<file path="src/rtl/hazard_pkg.sv">
// hazard_pkg: shared forwarding-select and hazard-FSM state encodings.
package hazard_pkg;
    typedef enum logic [1:0] {FWD_RF = 2'b00, FWD_WB = 2'b01, FWD_MEM = 2'b10} fwd_sel_t;
    typedef enum logic [1:0] {RUN = 2'b00, MEM_WAIT = 2'b01, FAULT = 2'b10} hz_state_t;
endpackage

</file>
<file path="src/rtl/fwd_select.sv">
// fwd_select: per-operand bypass select, M stage result preferred over W.
module fwd_select
    import hazard_pkg::*;
#(
    parameter int REG_ADDR_WIDTH = 5
) (
    input  logic [REG_ADDR_WIDTH-1:0] rs,
    input  logic [REG_ADDR_WIDTH-1:0] rd_m,
    input  logic [REG_ADDR_WIDTH-1:0] rd_w,
    input  logic                      reg_write_m,
    input  logic                      reg_write_w,
    output logic [1:0]                sel
);
    fwd_sel_t s;
    always_comb begin
        s = (reg_write_m && rd_m != '0 && rd_m == rs) ? FWD_MEM :
            (reg_write_w && rd_w != '0 && rd_w == rs) ? FWD_WB : FWD_RF;
        sel = s;
    end
endmodule

</file>
<file path="src/rtl/hazard_unit.sv">
// hazard_unit: pipeline forwarding, load-use/branch stall-flush and memory-wait watchdog.
// Optional HAZARD_PERF_EN adds stall_cycles/flush_cycles event counters.
module hazard_unit
    import hazard_pkg::*;
#(
    parameter int REG_ADDR_WIDTH = 5,
    parameter int MAX_WAIT       = 255
) (
    input  logic                      clk,
    input  logic                      rst,
    input  logic [REG_ADDR_WIDTH-1:0] rs1_d,
    input  logic [REG_ADDR_WIDTH-1:0] rs2_d,
    input  logic [REG_ADDR_WIDTH-1:0] rs1_e,
    input  logic [REG_ADDR_WIDTH-1:0] rs2_e,
    input  logic [REG_ADDR_WIDTH-1:0] rd_e,
    input  logic [REG_ADDR_WIDTH-1:0] rd_m,
    input  logic [REG_ADDR_WIDTH-1:0] rd_w,
    input  logic                      reg_write_m,
    input  logic                      reg_write_w,
    input  logic                      mem_read_e,
    input  logic                      pc_src_e,
    input  logic                      mem_busy,
    output logic [1:0]                forward_a_e,
    output logic [1:0]                forward_b_e,
    output logic                      stall_f,
    output logic                      stall_d,
    output logic                      stall_e,
    output logic                      stall_m,
    output logic                      stall_w,
    output logic                      flush_d,
    output logic                      flush_e,
`ifdef HAZARD_PERF_EN
    output logic [31:0]               stall_cycles,
    output logic [31:0]               flush_cycles,
`endif
    output logic                      mem_timeout
);
    localparam int CW = $clog2(MAX_WAIT + 1);
    localparam logic [CW-1:0] MAX_CNT = CW'(MAX_WAIT);

    hz_state_t         state;
    logic [CW-1:0]     wait_cnt;
    logic [1:0]        fa, fb;
    logic              lu, hold;

    fwd_select #(.REG_ADDR_WIDTH(REG_ADDR_WIDTH)) u_fwd_a (
        .rs(rs1_e), .rd_m(rd_m), .rd_w(rd_w),
        .reg_write_m(reg_write_m), .reg_write_w(reg_write_w), .sel(fa)
    );
    fwd_select #(.REG_ADDR_WIDTH(REG_ADDR_WIDTH)) u_fwd_b (
        .rs(rs2_e), .rd_m(rd_m), .rd_w(rd_w),
        .reg_write_m(reg_write_m), .reg_write_w(reg_write_w), .sel(fb)
    );

    // A fault or a busy memory freezes the whole pipe; reset overrides everything.
    always_comb begin
        lu          = mem_read_e && rd_e != '0 && (rd_e == rs1_d || rd_e == rs2_d);
        hold        = state == FAULT || mem_busy;
        forward_a_e = rst ? FWD_RF : fa;
        forward_b_e = rst ? FWD_RF : fb;
        stall_f     = rst ? 1'b0 : hold ? 1'b1 : lu && !pc_src_e;
        stall_d     = stall_f;
        stall_e     = !rst && hold;
        stall_m     = stall_e;
        stall_w     = stall_e;
        flush_d     = rst ? 1'b1 : hold ? 1'b0 : pc_src_e;
        flush_e     = rst ? 1'b1 : hold ? 1'b0 : lu || pc_src_e;
        mem_timeout = !rst && state == FAULT;
    end

    always_ff @(posedge clk) begin
        if (rst) begin
            state    <= RUN;
            wait_cnt <= '0;
        end else begin
            case (state)
                RUN: if (mem_busy) begin
                    state    <= MEM_WAIT;
                    wait_cnt <= CW'(1);
                end
                MEM_WAIT: if (!mem_busy) begin
                    state    <= RUN;
                    wait_cnt <= '0;
                end else if (wait_cnt == MAX_CNT) begin
                    state    <= FAULT;
                end else begin
                    wait_cnt <= wait_cnt + CW'(1);
                end
                FAULT: state <= FAULT;
                default: begin
                    state    <= RUN;
                    wait_cnt <= '0;
                end
            endcase
        end
    end

`ifdef HAZARD_PERF_EN
    always_ff @(posedge clk) begin
        if (rst) begin
            stall_cycles <= '0;
            flush_cycles <= '0;
        end else begin
            stall_cycles <= stall_cycles + 32'(stall_d);
            flush_cycles <= flush_cycles + 32'(flush_e);
        end
    end
`endif
endmodule
</file>
<file path="config.mk">
export PLATFORM = asap7
export DESIGN_NAME = hazard_unit
export DESIGN_NICKNAME = d
export VERILOG_FILES = /design/src/rtl/hazard_pkg.sv /design/src/rtl/fwd_select.sv /design/src/rtl/hazard_unit.sv
export SDC_FILE = /design/constraint.sdc
export NUM_CORES = 1
export LEC_CHECK = 0
export BUFFER_PORTS_ARGS = -buffer_cell BUFx4_ASAP7_75t_R
export CAP_MARGIN = 0
export CORE_MARGIN = 1.5
export CORE_UTILIZATION = 49
export CORNER = TC
export CTS_BUF_LIST = BUFx4_ASAP7_75t_R BUFx8_ASAP7_75t_R BUFx16f_ASAP7_75t_R
export DETAILED_ROUTE_END_ITERATION = 8
export GPL_TIMING_DRIVEN = 0
export PLACE_DENSITY = 0.92
export SYNTH_ARGS = -nofsm -noshare
export SYNTH_HDL_FRONTEND = slang
export SYNTH_SLANG_ARGS = --single-unit
</file>
<file path="constraint.sdc">
# times in ps, capacitances in fF
create_clock -name clk -period 269 [get_ports clk]
set_clock_uncertainty 5 [all_clocks]
set_input_delay 53.8 -clock clk [delete_from_list [all_inputs] [get_ports clk]]
set_output_delay 53.8 -clock clk [all_outputs]
set_load 5 [all_outputs]
</file>
* Yosys cells after proc, flatten, opt, wreduce, memory -nomap -nowiden *
Index checks and enable logic that the tools add are counted.
W data, S select, Z words.

storage, ports and cells
  logic and storage cells = 58
  register bits after elaboration = 10
  output and inout port bits = 12
  input port bits = 42

cells by class
  eq/ne operators = 12
  $add $sub $neg = 1
  bitwise operators = 1
  reductions and logical operators = 22
  multiplexer cells = 20

operators with widths
  operator               number
  $eq A5 B5 Y1           6
  $mux W8                3
  $pmux W8 S3            1
  $reduce_bool A5 Y1     3
  $mux W2                7
  $logic_and A1 B1 Y1    11
  $add A8 B1 Y8 const B  1
  $eq A8 B8 Y1 const B   1
  $mux W1                8
  $ne A3 B3 Y1 const B   2
  $pmux W2 S3            1
  $logic_or A1 B1 Y1     3
  $reduce_and A3 Y1      1
  $eq A2 B1 Y1 const B   1
  $eq A2 B2 Y1 const B   1
  $logic_not A1 Y1       2
  $logic_not A2 Y1       1
  $ne A2 B2 Y1 const B   1
  $reduce_and A2 Y1      1
  $not A1 Y1             1

* Longest topological paths before layout *
Gate-level depths: netlist (run 1).

  depth after elaboration = 6
  mapped depth = 6
  depth with buffers taken out = 5

* Hierarchy *
A second synthesis (run 1) with hierarchy kept.

second synthesis, totals
  cell total of the unflattened synthesis = 146
  area, all modules = 18.094 µm²

modules (own cells, without submodules)
  module       times used  sequential area each (µm²)  cells each  area an instance (µm²)
  hazard_unit  1           2.916                       104         12.612
  fwd_select   2           0.000                       21          2.741

* Least setup slack after synthesis (run 1) *
OpenSTA, ideal clock, no wires.

  path kind = flip-flop to output port
  from = reg state[1]
  to = out stall_f
  stages on the path, launching flop included = 7
  arrival = 227.9 ps
  buffers on the path = 1
  path slack = -17.7 ps
  required time = 210.2 ps
  cell sequence = DFFHQNx1 INVx1 NAND2x1 AO21x1 INVx1 AO21x1 BUFx2

on the way
  word-level cells in the longest chain between the ends = 4

RTL lines
  element                 RTL line           text
  start, declared         hazard_unit.sv:41  hz_state_t state;
  start signal, assigned  hazard_unit.sv:73  state <= RUN;
  start signal, assigned  hazard_unit.sv:78  state <= MEM_WAIT;
  start signal, assigned  hazard_unit.sv:82  state <= RUN;
  $eq A2 B2 Y1            hazard_unit.sv:58  hold = state == FAULT || mem_busy;
  $logic_or A1 B1 Y1      hazard_unit.sv:58
  $mux W1 (2 in a row)    hazard_unit.sv:61  stall_f = rst ? 1'b0 : hold ? 1'b1 : lu && !pc_src_e;
  end, declared           hazard_unit.sv:25  output logic stall_f,

Every way passes these cells.

* Worst setup path in the final report (run 1) *
Ends and elaborated chain as after synthesis.

==> impl_metrics.ini, run 1 <==
[setup_path]
r2r_slack_ps = 8
crit_end = stall_f
r2r-start = wait_cnt[0]$_SDFFE_PP0P_
startpoint = state[1]$_SDFFE_PP0P_
critPathCaptureType = output pin
path_class = register to output pin
crit_arrival_ps = 236
r2r.worst_path.cells = 4
worst-path-max-fanout = 2
rr_endpoint = state[1]$_SDFFE_PP0P_
cp-start-kind = register
crit_required_ps = 210

[floorplanning]
core_area_sq_um = 30.91
die_h_um = 8.788
io_pins = 54
start_util_pct = 53.11
die_w_um = 8.788
die_area_sq_um = 77.23
rows = 20

[cells_and_area]
final_nets = 242
drive_gt1_share_pct = 63.64
synthToLayoutAreaGrowth_pct = 56.66
finalInstanceArea_sq_um = 25.72
mostFrequentLayoutCell = BUFx4
insertedDiodeCount = 0
layout_common_cells = 25 x BUFx4, 20 x XNOR2x2, 16 x BUFx4f
fillCellCount = 120

[clock_tree]
clk_latency_ps = 47
clock-sinks = 10
cts_tree = done
htree_levels = 1
numCtsBuffers = 3
clockBufferDepth = 2
ctsHoldBuffers = 0
clk_pin_slew_ps = 14
cts-root-buf = BUFx4

[power]
clkPwrFrac_pct = 22.3
pwr-share-comb_pct = 47.8
power.leakage_uw = 0.02587
seqPwrFrac_pct = 29.9
power_density_nw_per_um2 = 6003
vdd_drop_max_uv = 4143
p_sw_share_pct = 27.07
internal-power_uw = 112.6
power_switching_uw = 41.80

[detailed_routing]
drtPass1Iterations = 2
wire_per_inst_um = 2.282
postRouteAntennaNets = 0
routed_wl_um = 543
routed_via_density = 6.773
route.detailed.drc = 0
drtIter0Drc = 32
vias = 1612

[global_routing]
grtUsagem2_pct = 14.71
grtUsagem4_pct = 2.287
grt_pass1_vias = 1483
grt.total_usage_pct = 7.971
grt_pass1_wl_um = 759
busiest_layer = M3
overflow = 0
grtUsagem3_pct = 17.63
grt_max_degree = 11

[job]
drv_cap = 0

[sta]
slew_headroom_pct = 78.93
grt_setup_unrepaired = yes
worstMarginPinSlew_ps = 67.43
timing.hold.ws_ps = 50.22
setup_ws_ps = -25.53
period_minus_slack_ps = 294.5
slew_viol_final = 0
finalSetupViolCount = 10
hold_viol_final = 0
fmax_ghz = 3.395
period_share_pct = 109.5

[synthesis]
ys_seq_elements = 10
netlist_instances = 133
synth.yosys.seq_area_share_pct = 17.76
syn_area_sq_um = 16.42
synth.net_count = 175
ys_warn_count = 1
ys_types = 26
synth.avg_cell_area_sq_um = 0.1234

[placed_design]
gp_congestion = 0.5182
place_area_sq_um = 23.04
dpl.hpwl_um = 393.1
port_buffers = 53

[hold_path]
hold_path_class = primary input to register

[outcome]
outcome = finished with violations
violations = negative setup slack
## power by group through the flow
stage               combinational [uW]  clock [uW]  sequential, uW
global placement                  62.0           0            47.5
floorplan                         35.9           0            47.3
CTS                               69.5        34.4            46.2
global route                      75.6        36.3            46.1
detailed placement                63.4           0            47.5
finish                            73.9        34.4            46.2
## sequential cells by signal, indices dropped and copies added, names as in the netlist
| name | count |
|---|---|
| wait_cnt | 8 |
| state | 2 |
## through the flow
stage	std cells	total power (uW)	util (%)	setup slack, ps	TNS, ps
after detailed placement	226	110.9	74.53	-34.56	-142.7
final	238	154.4	83.21	-25.53	-136.8
after CTS	235	150.1	80.85	-22.02	-102.0
after global routing	238	158.0	83.21	-31.17	-186.4
after floorplan	133	83.25	-	2.141	0
after global placement	226	109.5	74.53	-32.33	-127.4
## critical path, stage by stage, from the launching register on
cell and delay [ps]:
DFFHQNx1 55, INVx1 16, NAND2x1 16, AO21x1 26, INVx2 10, AO21x2 27, BUFx3 19, BUFx6f 19
## logic make-up (layout without fill, tap and decap cells)
| family | count (synthesis) | in the layout | share of synthesized area, % |
|---|---|---|---|
| DFF | 10 | 10 | 17.76 |
| buffers and inverters | 17 | 82 | 5.950 |
| xor gates and xnor gates | 30 | 30 | 29.31 |
| AOI/OAI and AO/OA | 23 | 23 | 15.54 |
| and+or+nand+nor | 53 | 53 | 31.44 |
## synth_stat cells
cell / number / area share, %
AND2x2: 4 / 2.1
AND3x1: 6 / 3.2
AND4x1: 4 / 2.5
AND5x1: 2 / 1.4
AO21x1: 3 / 1.6
AO221x1: 1 / 0.89
AOI211x1: 1 / 1.1
AOI21x1: 2 / 1.4
BUFx2: 3 / 1.3
BUFx4f: 2 / 1.4
DFFHQNx1: 10 / 18
INVx1: 12 / 3.2
NAND2x1: 9 / 4.8
NAND3x1: 1 / 0.98
NOR2x1: 5 / 2.7
OA211x2: 5 / 3.6
OA21x2: 9 / 5.6
OAI21x1: 2 / 1.4
OR2x2: 2 / 1.1
OR2x4: 1 / 0.71
OR3x1: 7 / 3.7
OR4x1: 5 / 3.1
OR5x1: 5 / 3.6
OR5x2: 2 / 1.6
XNOR2x2: 20 / 20
XOR2x2: 10 / 9.8
## worst min path at each step
stage                                           to  cells after the start                      from
after CTS                 wait_cnt[7]$_SDFFE_PP0P_                      3                       rst
after global placement    wait_cnt[2]$_SDFFE_PP0P_                      1  wait_cnt[2]$_SDFFE_PP0P_
final                     wait_cnt[7]$_SDFFE_PP0P_                      3                       rst
after global routing      wait_cnt[2]$_SDFFE_PP0P_                      3                       rst
after detailed placement  wait_cnt[2]$_SDFFE_PP0P_                      1  wait_cnt[2]$_SDFFE_PP0P_
after floorplan           wait_cnt[2]$_SDFFE_PP0P_                      1  wait_cnt[2]$_SDFFE_PP0P_
## cell type report
class / instances / area [sq um] / area share, %
Buffer: 5 / 0.5686 / 2.211
Clock buffer: 3 / 0.3062 / 1.190
Inverter: 12 / 0.5832 / 2.268
Multi-Input combinational cell: 106 / 12.60 / 48.98
Sequential cell: 10 / 2.916 / 11.34
Tap cell: 40 / 1.166 / 4.535
Timing Repair Buffer: 62 / 7.582 / 29.48
## metal layers
layer,wire length [um],share of wire [%],vias up
M1,-,-,602
M2,182,34,834
M3,262,48,141
M4,59,11,35
M5,38,7.0,0
M6,0,0,0
M7,0,0,-
## repair_timing
action,in CTS,in global routing
endpoints found under the setup margin,11,11
gates resized for setup,46,12
hold endpoints to repair,0,0
setup buffers,6,3
pin swaps,26,13
No activity file was read; power rests on OpenSTA's default activity.
==> inputs of run 2 (changes only) <==
--- a/config.mk
+++ b/config.mk
@@ -13,7 +13,7 @@
 export CTS_BUF_LIST = BUFx4_ASAP7_75t_R BUFx8_ASAP7_75t_R BUFx16f_ASAP7_75t_R
 export DETAILED_ROUTE_END_ITERATION = 8
 export GPL_TIMING_DRIVEN = 0
-export PLACE_DENSITY = 0.92
+export PLACE_DENSITY = 0.9
 export SYNTH_ARGS = -nofsm -noshare
 export SYNTH_HDL_FRONTEND = slang
 export SYNTH_SLANG_ARGS = --single-unit
==> run 2 against run 1 <==
Net effect: the flow still finishes with violations (negative setup slack); worst setup slack improved by 3.0 ps; sequential power about the same; combinational power fell by 3.1%.
==> impl_metrics.ini, run 2 (synthesis gave the netlist of run 1 again) <==
[cells_and_area]
post-route-util_pct = 83.21
synthToLayoutAreaGrowth_pct = 56.66
top_regs = wait_cnt (8), state (2)
mostFrequentLayoutCell = BUFx4f
layout_common_cells = 27 x BUFx4f, 20 x XNOR2x2, 16 x BUFx4
top_register = wait_cnt
drive_gt1_share_pct = 64.32
final_nets = 243
insertedDiodeCount = 0
largest_reg_flops = 8
fillCellCount = 124

[detailed_routing]
wire_per_inst_um = 2.042
dr_wl_m3_um = 234
drtPass1Iterations = 5
routed_via_density = 6.657
drt-m2-wl_um = 163
drtIter0Drc = 13
wl_m4_um = 51
routed_wl_um = 488
route.detailed.drc = 0
vias = 1591
postRouteAntennaNets = 0

[sta]
timing.hold.ws_ps = 50.34
slew_headroom_pct = 80.21
grt_setup_unrepaired = yes
setup_tns_ps = -98.86
worstMarginPinSlew_ps = 63.33
setup_ws_ps = -22.55
fmax_ghz = 3.430
period_minus_slack_ps = 291.6
period_share_pct = 108.4
slew_viol_final = 0
finalSetupViolCount = 8
hold_viol_final = 0

[floorplanning]
rows = 20
die_area_sq_um = 77.23
start_util_pct = 53.11
die_w_um = 8.788
die_h_um = 8.788
core_area_sq_um = 30.91
io_pins = 54

[power]
power_density_nw_per_um2 = 5937
vdd_drop_max_uv = 3861
power.leakage_uw = 0.02584
totalPowerFinal_uw = 152.7

[job]
drv_cap = 0

[global_routing]
grt_pass1_vias = 1523
grt.total_usage_pct = 7.356
grt_pass1_wl_um = 725
grt_max_degree = 11
overflow = 0

[clock_tree]
cts_tree = done
cts-root-buf = BUFx4
clock-sinks = 10
htree_levels = 1
numCtsBuffers = 3
clockBufferDepth = 2
clk_pin_slew_ps = 15
ctsHoldBuffers = 0
clk_latency_ps = 48

[setup_path]
r2r.worst_path.cells = 4
r2r_slack_ps = 6
cp_slowest_cell = DFFHQNx1
path_class = register to output pin
crit_arrival_ps = 233
rr_endpoint = state[1]$_SDFFE_PP0P_
worst-path-max-fanout = 2
cp-start-kind = register
critPathCaptureType = output pin
cp_cell_sequence = INVx1 > NAND2x1 > AO21x2 > INVx2 > AO21x2 > BUFx3 > BUFx6f
crit_required_ps = 210
r2r-start = wait_cnt[1]$_SDFFE_PP0P_
cp_common_cell = AO21x2
max_stage_delay_ps = 54

[hold_path]
min_delay_path_depth = 3
min_from = rst
hold_path_class = primary input to register
min_to = wait_cnt[7]$_SDFFE_PP0P_

[outcome]
outcome = finished with violations
violations = negative setup slack

[placed_design]
gp_congestion = 0.5086
port_buffers = 53
dpl.hpwl_um = 367.5
==> run 2: changes by cell type in the layout (fill, tap and decap cells not counted), sizes merged <==
cell and delta:
BUF +1
==> run 2: what timing repair did <==
item,4_1_cts,5_1_grt
endpoints found under the setup margin,11,11
gates resized for setup,57,7
setup buffers,6,5
pin swaps,30,9
endpoints found under the hold margin,0,0
==> run 2: through the flow <==
stage / instance area [sq um] / worst slack [ps] / instances
after floorplan: 16.46 / 2.141 / 133
after global placement: 23.04 / -32.54 / 226
after detailed placement: 23.04 / -34.64 / 226
after CTS: 25.12 / -25.66 / 235
after global routing: 25.72 / -28.23 / 239
final: 25.72 / -22.55 / 239
==> run 2: cell type report <==
type	count	area [sq um]	share of cell area, %
Multi-Input combinational cell	106	12.61	49.04
Timing Repair Buffer	64	7.713	29.99
Sequential cell	10	2.916	11.34
Tap cell	40	1.166	4.535
Inverter	12	0.5832	2.268
Buffer	4	0.4228	1.644
Clock buffer	3	0.3062	1.190
==> run 2: power breakdown <==
part	leakage (uW)	total [uW]	switching [uW]	internal, uW
logic	0.0233	71.6	24.9	46.7
registers	0.00221	46.1	1.16	44.9
clock network	0.000358	35.0	15.0	20.0
total	0.0258	153	41.0	112
==> run 2: how the worst max path moves through the flow <==
| stage | start | to | slack, ps | cells after the start |
|---|---|---|---|---|
| floorplan | rd_e[1] | stall_f | 2 | 5 |
| global placement | rd_e[1] | stall_f | -33 | 7 |
| detailed placement | rd_e[1] | stall_f | -35 | 7 |
| CTS | state[1]$_SDFFE_PP0P_ | stall_f | -26 | 7 |
| global route | state[1]$_SDFFE_PP0P_ | stall_f | -28 | 7 |
| finish | state[1]$_SDFFE_PP0P_ | stall_f | -23 | 7 |
==> run 2: critical path, delay by kind of cell, from the launching register on <==
family	cells	cell delay (ps)
buffers and inverters	4	61
DFF	1	54
AOI/OAI and AO/OA	2	54
and+or+nand+nor	1	16
==> run 2: layer usage <==
| layer | GRT usage, % | up-vias | share of wire, % |
|---|---|---|---|
| M1 | - | 604 | - |
| M2 | 14.40 | 824 | 33 |
| M3 | 15.45 | 127 | 48 |
| M4 | 2.234 | 36 | 10 |
| M5 | 3.663 | 0 | 8.0 |
| M6 | 0 | 0 | 0 |
| M7 | 0 | - | 0 |
==> inputs of run 3 (changes only) <==
--- a/config.mk
+++ b/config.mk
@@ -8,12 +8,15 @@
 export BUFFER_PORTS_ARGS = -buffer_cell BUFx4_ASAP7_75t_R
 export CAP_MARGIN = 0
 export CORE_MARGIN = 1.5
-export CORE_UTILIZATION = 49
+export CORE_UTILIZATION = 51
 export CORNER = TC
 export CTS_BUF_LIST = BUFx4_ASAP7_75t_R BUFx8_ASAP7_75t_R BUFx16f_ASAP7_75t_R
 export DETAILED_ROUTE_END_ITERATION = 8
+export GPL_ROUTABILITY_DRIVEN = 0
 export GPL_TIMING_DRIVEN = 0
-export PLACE_DENSITY = 0.9
+export PLACE_DENSITY = 0.91
 export SYNTH_ARGS = -nofsm -noshare
 export SYNTH_HDL_FRONTEND = slang
+export SYNTH_HIERARCHICAL = 1
+export SYNTH_MINIMUM_KEEP_SIZE = 0
 export SYNTH_SLANG_ARGS = --single-unit
==> run 3 against run 2 <==
Net effect: the run still ends with negative setup slack unresolved; sequential share of layout area decreased by 0.81 points; count of clock-buffer cells in the layout unchanged; die area increased by 3.9%; area after synthesis increased by 10%; total power increased by 1.4%; combinational power increased by 3.9%; core utilization decreased by 0.96 points; register-to-register slack improved by 17 ps; hold slack got worse by 30 ps; flip-flop and latch count unchanged; routed wire length increased by 12%; highest routed layer unchanged.
==> impl_metrics.ini, run 3 <==
[outcome]
outcome = finished with violations
violations = negative setup slack

[setup_path]
crit_buf_inv = 4
max_stage_delay_ps = 60
crit_required_ps = 210
crit_family = buffers and inverters
cp-start-kind = register
critPathCaptureType = output pin
path_class = register to output pin
crit_arrival_ps = 240
worst-path-max-fanout = 2
cp_cell_sequence = INVx2 > NAND2x1 > AO21x2 > INVx2 > AO21x2 > BUFx3 > BUFx6f
cp_slowest_cell = DFFHQNx1

[cells_and_area]
largest_reg_flops = 8
top_regs = wait_cnt (8), state (2)
post-route-util_pct = 82.25
fillCellCount = 114
final_nets = 250
mostFrequentLayoutCell = BUFx4f
layout_common_cells = 26 x BUFx4f, 20 x XNOR2x2, 15 x BUFx4
synthToLayoutAreaGrowth_pct = 53.10
drive_gt1_share_pct = 61.65
top_register = wait_cnt
insertedDiodeCount = 0
finalInstanceArea_sq_um = 27.70

[clock_tree]
cts-root-buf = BUFx4
clk_pin_slew_ps = 15
clk_latency_ps = 47
clockBufferDepth = 2
htree_levels = 1
clock-sinks = 10
numCtsBuffers = 3
cts_tree = done

[placed_design]
dp_slack_ps = -33.63
place_area_sq_um = 24.67
dpl.hpwl_um = 372.7
port_buffers = 52

[sta]
hold_viol_final = 0
period_minus_slack_ps = 299.0
setup_ws_ps = -29.97
slew_viol_final = 0
period_share_pct = 111.1
fmax_ghz = 3.345
finalSetupViolCount = 9
grt_setup_unrepaired = yes
slew_headroom_pct = 82.28
worstMarginPinSlew_ps = 56.71

[synthesis]
synth_common_cells = 20 x XNOR2x2, 15 x INVx1, 10 x AND2x2, 10 x DFFHQNx1, 9 x NOR2x1
ys_seq_elements = 10
synthFlopType = DFFHQNx1
netlist_instances = 146
syn_area_sq_um = 18.09
synth_top_area_share_pct = 17.73
ys_warn_count = 34
synth.yosys.seq_area_share_pct = 16.12
synthArstFlopShare_pct = 0
synth.most_common_cell = XNOR2x2
synth_top_cells_by_area = XNOR2x2 18%, DFFHQNx1 16%, OA31x2 6.0%
synth.net_count = 188
synth.avg_cell_area_sq_um = 0.1239
synth_area_leader_cell = XNOR2x2
ys_types = 26

[floorplanning]
die_h_um = 8.956
die_w_um = 8.956
core_area_sq_um = 33.68
start_util_pct = 53.72
rows = 21
die_area_sq_um = 80.21
io_pins = 54

[detailed_routing]
drtPass1Iterations = 4
postRouteAntennaNets = 0
vias = 1652
routed_via_density = 6.661
route.detailed.drc = 0
wire_per_inst_um = 2.206
routed_wl_um = 547
drtIter0Drc = 25

[power]
power_density_nw_per_um2 = 5590
power.leakage_uw = 0.02676
totalPowerFinal_uw = 154.9
vdd_drop_max_uv = 2038

[global_routing]
grt.total_usage_pct = 7.893
overflow = 0
grt_pass1_vias = 1691
grt_pass1_wl_um = 798
grt_max_degree = 11

[job]
drv_cap = 0

[hold_path]
hold_path_class = primary input to register
==> run 3: layout make-up <==
| class | instances | area (sq um) | share of cell area [%] |
|---|---|---|---|
| multi-input combinational | 115 | 14.70 | 53.05 |
| inverter | 15 | 0.7144 | 2.579 |
| buffer | 6 | 0.5249 | 1.895 |
| sequential | 10 | 2.916 | 10.53 |
| tap | 42 | 1.225 | 4.421 |
| timing repair buffer | 57 | 7.319 | 26.42 |
| clock buffer | 3 | 0.3062 | 1.105 |
==> run 3: logic make-up (layout without fill, tap and decap cells) <==
kind of cell	count (synthesis)	count (layout)	synth area share, %
AND/OR/NAND/NOR	62	62	35.05
AO/OA/AOI/OAI	27	27	19.26
XOR/XNOR	26	26	23.53
buffers and inverters	21	81	6.044
flip-flops	10	10	16.12
==> run 3: worst paths after layout <==
kind	startpoint	endpoint	slack, ps	depth (start not counted)
min reg2reg	wait_cnt[7]$_SDFFE_PP0P_	wait_cnt[7]$_SDFFE_PP0P_	71	2
max	state[1]$_SDFFE_PP0P_	stall_f	-30	7
min	rst	wait_cnt[7]$_SDFFE_PP0P_	20	2
max reg2reg	state[1]$_SDFFE_PP0P_	wait_cnt[2]$_SDFFE_PP0P_	23	6
==> run 3: metrics by stage <==
stage	hold WS (ps)	TNS [ps]	instances
CTS	19.97	-108.1	246
global placement	67.84	-141.1	240
floorplan	65.13	0	146
global route	20.82	-180.5	248
finish	20.27	-148.2	248
detailed placement	69.48	-149.0	240
==> run 3: repair_timing <==
| action | in CTS | in global routing |
|---|---|---|
| setup buffers | 3 | 2 |
| resized for setup | 60 | 11 |
| setup endpoints to repair | 11 | 11 |
| hold buffers | 0 | 0 |
| pin swaps | 40 | 14 |
==> run 3: report_power, final <==
| group | leakage, uW | internal [uW] | total (uW) | switching (uW) |
|---|---|---|---|---|
| sequential | 0.00221 | 44.9 | 46.1 | 1.14 |
| combinational | 0.0242 | 45.3 | 74.4 | 29.0 |
| clock | 0.000358 | 20.0 | 34.4 | 14.4 |
| total | 0.0268 | 110 | 155 | 44.5 |
==> run 3: routing by layer <==
layer | routed length, um | global-route usage, % | up-vias
M7 | 0 | 0 | -
M6 | 0 | 0 | 0
M5 | 53 | 3.514 | 0
M4 | 58 | 2.917 | 55
M3 | 294 | 18.78 | 146
M2 | 141 | 12.87 | 828
M1 | - | - | 623
